===== config.mk =====
export PLATFORM = ihp-sg13g2
export DESIGN_NAME = mod2011_reduce_seq
export DESIGN_NICKNAME = d
export VERILOG_FILES = /design/src/rtl/mod2011_pkg.sv /design/src/rtl/mod2011_fold.sv /design/src/rtl/mod2011_reduce_seq.sv
export SDC_FILE = /design/constraint.sdc
export NUM_CORES = 1
export LEC_CHECK = 0
export BUFFER_PORTS_ARGS = -buffer_cell sg13g2_buf_2
export CAP_MARGIN = 20
export CORE_ASPECT_RATIO = 1.25
export CORE_MARGIN = 35
export CORE_UTILIZATION = 55
export CTS_BUF_LIST = sg13g2_buf_4 sg13g2_buf_8
export DETAILED_ROUTE_END_ITERATION = 10
export HOLD_SLACK_MARGIN = 0.03
export PLACE_DENSITY = 0.86
export SLEW_MARGIN = 20
export SYNTH_ARGS = -nofsm -noshare
export SYNTH_HDL_FRONTEND = slang
export SYNTH_SLANG_ARGS = --single-unit

===== constraint.sdc =====
create_clock -name clk -period 8.78 [get_ports clk]
set_input_delay 0.439 -clock clk [delete_from_list [all_inputs] [get_ports clk]]
set_output_delay 0.439 -clock clk [all_outputs]
set_load 0.05 [all_outputs]

===== src/rtl/mod2011_pkg.sv =====
// Shared constants and FSM state type for the mod-2011 sequential reducer.
package mod2011_pkg;

    localparam int MODULUS = 2011;
    localparam int RES_W   = 11;
    localparam int CHUNK_W = 6;
    localparam int FOLD_W  = RES_W + CHUNK_W;

    typedef enum logic [1:0] {
        IDLE,
        RUN,
        DONE
    } mod_state_t;

endpackage


===== src/rtl/mod2011_fold.sv =====
// One Horner step: (acc*64 + chunk) mod 2011, purely combinational.
// Binary-weighted conditional subtraction of 2011*2^k, k = 6..0.
module mod2011_fold
    import mod2011_pkg::*;
(
    input  logic [RES_W-1:0]   acc_i,
    input  logic [CHUNK_W-1:0] chunk_i,
    output logic [RES_W-1:0]   res_o
);

    logic [FOLD_W-1:0] rem;

    // The 2011*64 stage makes the reduction exact for any 17-bit input, not only acc < 2011.
    always_comb begin
        // NOTE: blocking '=' here so each subtraction stage sees the previous stage's result.
        rem = {acc_i, chunk_i};
        for (int k = 6; k >= 0; k--) begin
            if (rem >= FOLD_W'(MODULUS << k)) begin
                rem = rem - FOLD_W'(MODULUS << k);
            end
        end
        res_o = rem[RES_W-1:0];
    end

endmodule


===== src/rtl/mod2011_reduce_seq.sv =====
// Sequential in_data mod 2011 via 6-bit Horner steps (IDLE -> RUN x N -> DONE).
// Optional output res_zero when MOD2011_ZERO_FLAG_EN is defined.
module mod2011_reduce_seq
    import mod2011_pkg::*;
#(
    parameter int OPERAND_W = 48,
    parameter int CHUNK_W   = 6
) (
    input  logic                 clk,
    input  logic                 rst_n,
    input  logic                 in_valid,
    output logic                 in_ready,
    input  logic [OPERAND_W-1:0] in_data,
    output logic                 out_valid,
    input  logic                 out_ready,
    output logic [RES_W-1:0]     out_res,
`ifdef MOD2011_ZERO_FLAG_EN
    output logic                 res_zero,
`endif
    output logic                 busy
);

    localparam int N     = OPERAND_W / CHUNK_W;
    localparam int CNT_W = (N > 1) ? $clog2(N) : 1;

    if (CHUNK_W != mod2011_pkg::CHUNK_W) begin : g_bad_chunk
        $error("mod2011_reduce_seq: CHUNK_W must be 6");
    end
    if (OPERAND_W <= 0 || (OPERAND_W % CHUNK_W) != 0) begin : g_bad_operand
        $error("mod2011_reduce_seq: OPERAND_W must be a positive multiple of 6");
    end

    mod_state_t           state_q, state_d;
    logic [OPERAND_W-1:0] opr_q, opr_d;
    logic [RES_W-1:0]     acc_q, acc_d;
    logic [CNT_W-1:0]     cnt_q, cnt_d;
    logic [RES_W-1:0]     fold_res;

    mod2011_fold u_fold (
        .acc_i   (acc_q),
        .chunk_i (opr_q[OPERAND_W-1 -: CHUNK_W]),
        .res_o   (fold_res)
    );

    // Handshake outputs depend on state only, never on in_valid/out_ready.
    always_comb begin
        state_d   = state_q;
        opr_d     = opr_q;
        acc_d     = acc_q;
        cnt_d     = cnt_q;
        in_ready  = 1'b0;
        out_valid = 1'b0;
        out_res   = '0;
        unique case (state_q)
            IDLE: begin
                in_ready = 1'b1;
                if (in_valid) begin
                    opr_d   = in_data;
                    acc_d   = '0;
                    cnt_d   = '0;
                    state_d = RUN;
                end
            end
            RUN: begin
                acc_d = fold_res;
                opr_d = opr_q << CHUNK_W;
                cnt_d = cnt_q + CNT_W'(1);
                if (cnt_q == CNT_W'(N - 1)) begin
                    state_d = DONE;
                end
            end
            DONE: begin
                out_valid = 1'b1;
                out_res   = acc_q;
                if (out_ready) begin
                    state_d = IDLE;
                end
            end
            default: state_d = IDLE;
        endcase
    end

    always_ff @(posedge clk) begin
        // NOTE: non-blocking '<=' so every register samples pre-edge values.
        if (!rst_n) begin
            state_q <= IDLE;
            opr_q   <= '0;
            acc_q   <= '0;
            cnt_q   <= '0;
        end else begin
            state_q <= state_d;
            opr_q   <= opr_d;
            acc_q   <= acc_d;
            cnt_q   <= cnt_d;
        end
    end

    assign busy = (state_q != IDLE);

`ifdef MOD2011_ZERO_FLAG_EN
    assign res_zero = out_valid && (out_res == '0);
`else
    // Zero flag not built; res_zero port is absent.
`endif

endmodule


==> results of run 1 <==
-- logic make-up after synthesis --
| kind of cell | count (synthesis) | synth area share [%] |
|---|---|---|
| compound gates | 257 | 22.5 |
| xor+xnor | 26 | 3.23 |
| buf+inv | 117 | 9.29 |
| flops | 64 | 26.8 |
| mux | 19 | 2.95 |
| other cells | 1 | 0.0621 |
| simple gates | 463 | 35.2 |
-- final timing paths --
check,to,slack (ps),cells past startpoint
setup / recovery,acc_q[2],2670,23
setup reg to reg,acc_q[2],2670,23
hold / removal,opr_q[39],300,2
hold reg to reg,opr_q[39],300,2
-- power groups by stage --
stage	registers, mW	clock network, mW	logic, mW
global route	0.422	0.233	0.122
floorplan	0.420	0	0.0834
global placement	0.424	0	0.105
detailed placement	0.424	0	0.107
finish	0.421	0.219	0.110
CTS	0.421	0.222	0.108
-- final cells by class --
type | count | area share, %
repair buffers | 127 | 8.26
clock buffers | 17 | 3.18
tie cells | 64 | 3.69
inverters | 16 | 0.692
flip-flops and latches | 64 | 24.9
multi-input cells | 765 | 59.3
-- worst max-delay path, stage by stage, from the launching register on --
cell and delay, ps:
dfrbpq_1 220, buf_1 150, a21o_1 150, a21o_1 220
nor2_1 70, or3_1 230, a221oi_1 560, mux2_1 290
o21ai_1 280, nand3_1 180, a221oi_1 300, nand4_1 380
a22oi_1 250, or4_1 170, and3_2 180, a21oi_2 100
a221oi_1 400, o21ai_1 350, a221oi_1 350, xnor2_1 250
nand3b_1 290, a22oi_1 350, a21o_1 150, nand4_1 110
-- state kept, by name, indices dropped and copies added, names as in the netlist --
name,count
cnt_q,3
acc_q,11
state_q,2
opr_q,48
-- per-layer routing --
layer	GRT usage, %	wire length, µm	vias up
Metal5	0	0	-
Metal4	0.492	2070	0
Metal2	18.9	13200	3190
Metal3	10.4	10500	341
Metal1	-	-	3486
-- synth_stat cells (all sizes together), types with 26 or more instances --
cell / number
nor3: 34
nand2: 151
a22oi: 29
buf: 101
nor2b: 58
and2: 42
nand3: 28
o21ai: 48
dfrbpq: 64
a21oi: 130
nor2: 51
a21o: 26
-- per-stage QoR --
step / hold WS, ps / instance area (µm²) / power (mW) / cells
floorplan: 284 / 12200 / 0.503 / 1010
global placement: 294 / 12200 / 0.529 / 1036
detailed placement: 296 / 12200 / 0.531 / 1036
CTS: 303 / 12600 / 0.751 / 1053
global route: 311 / 12600 / 0.776 / 1053
finish: 305 / 12600 / 0.750 / 1053
==> results.md, run 1 <==
- Synthesized area per cell: 12.4 µm²
- Reg area: 3140 µm²
- HP Class: register to register
- Crit end category: register
- Seq pwr share: 56.1%
- Final core occ: 61.0%
- Yosys warns: 1
- P_sw: 0.153 mW
- Worst Setup Start Kind: register
- Unrepaired setup endpoints after global routing: false
- Commonest non-fill, non-tap cell in the layout: nand2_1
- Layout fillers: 1,192
- Port-buffer cells: 65
- Switching share of power: 20.4%
- Tot GR Track Use: 7.25%
- Crit path from: acc_q[2]
- First-pass GRT wire length: 40.2 mm
- Vias: 7,017
- # diodes: 0
- Drt total wl: 25.7 mm
- Internal: 0.596 mW
- Largest net degree at the start of global routing: 17
- Status: complete, but fails checks
- Die area: 46,700 µm²
- Top cells by area, synth: dfrbpq_1 (27%), a21oi_1 (9.8%), nand2_1 (9.1%)
- Post-route ant nets: 0
- Area Growth Syn to Fin: 7.68%
- Sink Count: 64
- Synth Cell Area: 11,700 µm²
- Crit path kind: register to register
- Slew Limit Fails: 0
- Area of the multi-input gates: 7470 µm²
- Measured slew at the worst slew-check pin: 639 ps
- Reg2reg start: acc_q[2]
- CTS tree: done
- CP required: 8870 ps
- Worst-path maximum fanout: 8
- Worst skew pair latency: 230 ps
- Yosys cell types: 35
- Setup violations, final: 0
- Hold Startpoint: opr_q[39]
- Hold buffers post-CTS: 0
- Clock slew at reported path FFs: 30 ps
- Max VDD drop: 990 µV
- F_max: 0.164 GHz
- Clock share of power: 29.2%
- WL/cell: 24.4 µm
- Via/cell ratio: 6.66
- Failing checks: fanout limit
- Share of cells above drive strength 1: 9.21%
- Io pins: 66
- TritonCTS Buffers: 17
- Setup TNS: 0 ps
- Gr ovfl total: 0
- Top cell type's share of synthesized area: 26.8%
- Dpl ws: 2840 ps
- Number of global-route vias before repair: 6,494
- Root buffer cell: buf_8
- Setup ws final: 2670 ps
- Router iterations before antenna repair: 4
- Most frequent cells in the layout: nand2_1 (146), a21oi_1 (126), buf_2 (65)
- DRC errors left: 0
- Nets@finish: 1,107
- Area leader, netlist: dfrbpq_1
- Core area: 20,700 µm²
- Slew HR: 74.5%
- Deepest clock path buffer count: 2
- Sequential share of the synthesized area: 26.8%
- Seq cells post-synth: 64
- Row cnt: 42
- Synth Flop Type: dfrbpq_1
- Pleak: 548 nW
- CTS resizes: 0
- Mapped Cells: 947
- H-Tree Depth: 4
- First DRT Iteration DRCs: 555
- Power density cells: 59.6 nW/µm²
- CP arrival: 6200 ps
- Routability cong.: 0.527
- Antenna violations before repair: 0
- Clk_skew: 7.00 ps
- HPWL Detailed: 20.9 mm
- Post-layout min period: 6110 ps
- Logic gate share of total power: 14.6%
- Period Utilization, post-route: 69.6%
- Max-fanout violation count: 1
- Die height: 233 µm
- Final Hold Viols: 0
- Total of max-cap violations: 0
- DIE WIDTH: 200 µm
- Setup bufs post-CTS: 0
- Initial cell density of the core: 56.6%
- Tap cells: 0
No activity file was read; power rests on OpenSTA's default activity.
==> run 2, diff against run 1 <==
--- a/config.mk
+++ b/config.mk
@@ -5,6 +5,7 @@
 export SDC_FILE = /design/constraint.sdc
 export NUM_CORES = 1
 export LEC_CHECK = 0
+export ABC_AREA = 1
 export BUFFER_PORTS_ARGS = -buffer_cell sg13g2_buf_2
 export CAP_MARGIN = 20
 export CORE_ASPECT_RATIO = 1.25
@@ -13,7 +14,7 @@
 export CTS_BUF_LIST = sg13g2_buf_4 sg13g2_buf_8
 export DETAILED_ROUTE_END_ITERATION = 10
 export HOLD_SLACK_MARGIN = 0.03
-export PLACE_DENSITY = 0.86
+export PLACE_DENSITY = 0.91
 export SLEW_MARGIN = 20
 export SYNTH_ARGS = -nofsm -noshare
 export SYNTH_HDL_FRONTEND = slang
==> constraint.sdc (replaced) <==
create_clock -name clk -period 5.2 [get_ports clk]
set_input_delay 0.26 -clock clk [delete_from_list [all_inputs] [get_ports clk]]
set_output_delay 0.26 -clock clk [all_outputs]
set_load 0.05 [all_outputs]
==> results.md, run 2 <==
- Status: complete, but fails checks
- Failing checks: fanout limit
- Metal3 wire len: 7.09 mm
- Sink Count: 64
- Deepest clock path buffer count: 2
- Hold buffers post-CTS: 0
- Number of global-route vias before repair: 4,661
- Final Non-Filler Cells: 873
- Max-fanout violation count: 1
- Yosys cell types: 25
- Worst skew pair latency: 330 ps
- GRT Max-Usage Layer: Metal2
- Final Hold Viols: 0
- Most flop-heavy register: opr_q
- Gr ovfl total: 0
- DP Area: 9510 µm²
- Die height: 208 µm
- Slew HR: 87.4%
- Switching share of power: 21.7%
- Logic gate share of total power: 15.4%
- Hold_ws: 137 ps
- Final core occ: 70.4%
- H-Tree Depth: 4
- Root buffer cell: buf_4
- Main combinational cell family by area after synthesis: simple AND/OR/NAND/NOR gates
- Post-synthesis compound-gate area fraction: 18.9%
- Final Instance Area: 10,300 µm²
- Metal4 wire length: 1.14 mm
- # diodes: 0
- Metal4 Usage GRT: 0.283%
- Yosys warns: 1
- Total of max-cap violations: 0
- Mux cell area share after synthesis: 0%
- DIE WIDTH: 181 µm
- Measured slew at the worst slew-check pin: 316 ps
- Pleak: 326 nW
- F_max: 0.201 GHz
- CP max stage cell: xor2_1
- Synth Cell Area: 8410 µm²
- Tot GR Track Use: 6.40%
- Most frequent cells in the layout: a21oi_1 (111), nand2_1 (105), buf_1 (77)
- CP top delay family: simple AND/OR/NAND/NOR gates
- Slew Limit Fails: 0
- Max incr delay on CP: 210 ps
- Post-route ant nets: 0
- Synthesized area per cell: 12.4 µm²
- Via/cell ratio: 5.84
- CP required: 5390 ps
- Die area: 37,600 µm²
- Tap cells: 0
- Port-buffer cells: 65
- Commonest non-fill, non-tap cell in the layout: a21oi_1
- Crit path kind: register to register
- Dpl cells: 818
- Top post-synthesis cells by count: nand2_1 (115), a21oi_1 (112), dfrbpq_1 (64)
- Buf/Inv on CP: 9
- Post-layout min period: 4970 ps
- Area Growth Syn to Fin: 22.3%
- Metal2 track demand over resource: 17.7%
- Clock slew at reported path FFs: 30 ps
- Core area: 14,600 µm²
- Most frequent CP cell: nand2_2
- Routability cong.: 0.533
- CTS tree: done
- Area leader, netlist: dfrbpq_1
- Seq cells post-synth: 64
- Seq pwr share: 57.0%
- Crit end category: register
- Top Registers: opr_q: 48 flops, acc_q: 11 flops, cnt_q: 3 flops
- Io pins: 66
- Top-count cell post-synth: nand2_1
- Antenna violations before repair: 0
- Sequential share of the synthesized area: 37.3%
- TritonCTS Buffers: 17
- Nets@finish: 927
- Max VDD drop: 1990 µV
- Synth Flop Type: dfrbpq_1
- Vias: 5,096
- First-pass GRT wire length: 28.7 mm
- Top cells by area, synth: dfrbpq_1 (37%), a21oi_1 (12%), nand2_1 (9.9%)
- Period Utilization, post-route: 95.6%
- Clk_skew: 5.28 ps
- HPWL Detailed: 15.1 mm
- First DRT Iteration DRCs: 415
- Internal: 1.03 mW
- Mapped Cells: 678
- DRC errors left: 0
- Largest net degree at the start of global routing: 17
- Setup violations, final: 0
- WL/cell: 21.6 µm
- Max reg flops: 48
- Post-synthesis simple-gate area fraction: 33.2%
- Grt Metal3 use: 8.78%
- Worst-path maximum fanout: 7
- Clock share of power: 27.6%
- Share of cells above drive strength 1: 18.6%
- Drt total wl: 18.9 mm
- Router iterations before antenna repair: 4
- Top cell type's share of synthesized area: 37.3%
- Xor and xnor area share after synthesis: 3.28%
- Row cnt: 35
- HP Class: primary input to register
- Setup TNS: 0 ps
- Metal2 wire length: 10.6 mm
- Initial cell density of the core: 57.6%
- Worst Setup Start Kind: register
- Power density cells: 128 nW/µm²
- CP arrival: 5160 ps
- P_sw: 0.286 mW
-- run 2: layout make-up --
| cell class | count | area (µm²) |
|---|---|---|
| fillers | 717 | 4320 |
| tie cells | 64 | 464 |
| clock buffers | 17 | 392 |
| multi-input cells | 518 | 4710 |
| inverters | 63 | 350 |
| repair buffers | 147 | 1220 |
| flip-flops and latches | 64 | 3150 |
-- run 2: metrics by stage --
step / worst slack [ps] / total power, mW
after floorplan: 1090 / 0.885
after global placement: 386 / 0.935
after detailed placement: 64.9 / 0.945
after CTS: 33.6 / 1.31
after global routing: -210 / 1.37
final: 231 / 1.32
-- run 2: worst paths after layout --
kind / from / end / slack [ps] / depth (start not counted)
setup reg to reg: acc_q[2] / acc_q[3] / 230 / 50
setup / recovery: acc_q[2] / acc_q[3] / 230 / 50
hold / removal: in_data[1] / opr_q[1] / 140 / 3
hold reg to reg: cnt_q[2] / cnt_q[2] / 290 / 2
-- run 2: metal layers --
| metal | vias up | share of wire [%] |
|---|---|---|
| Metal3 | 206 | 38 |
| Metal4 | 0 | 6.0 |
| Metal1 | 2615 | - |
| Metal5 | - | 0 |
| Metal2 | 2275 | 56 |
-- run 2: logic make-up after synthesis --
family	Yosys count
buffers and inverters	95
AND/OR/NAND/NOR	326
flip-flops	64
other	1
XOR/XNOR	19
AO/OA/AOI/OAI	173
-- run 2: what timing repair did --
item | CTS | global route
endpoints found under the setup margin | 0 | 11
setup buffers | 0 | 38
resized for setup | 0 | 30
-- run 2: power groups by stage --
stage          clock (mW)  sequential, mW  combinational (mW)
6_report            0.363           0.751               0.203
5_1_grt             0.389           0.754               0.227
4_1_cts             0.368           0.750               0.191
3_5_place_dp            0           0.756               0.189
3_3_place_gp            0           0.754               0.181
2_1_floorplan           0           0.747               0.137
-- run 2: worst min-delay path, stage by stage --
cell,delay (ps)
buf_2,60
a22oi_1,80
nor2_1,40
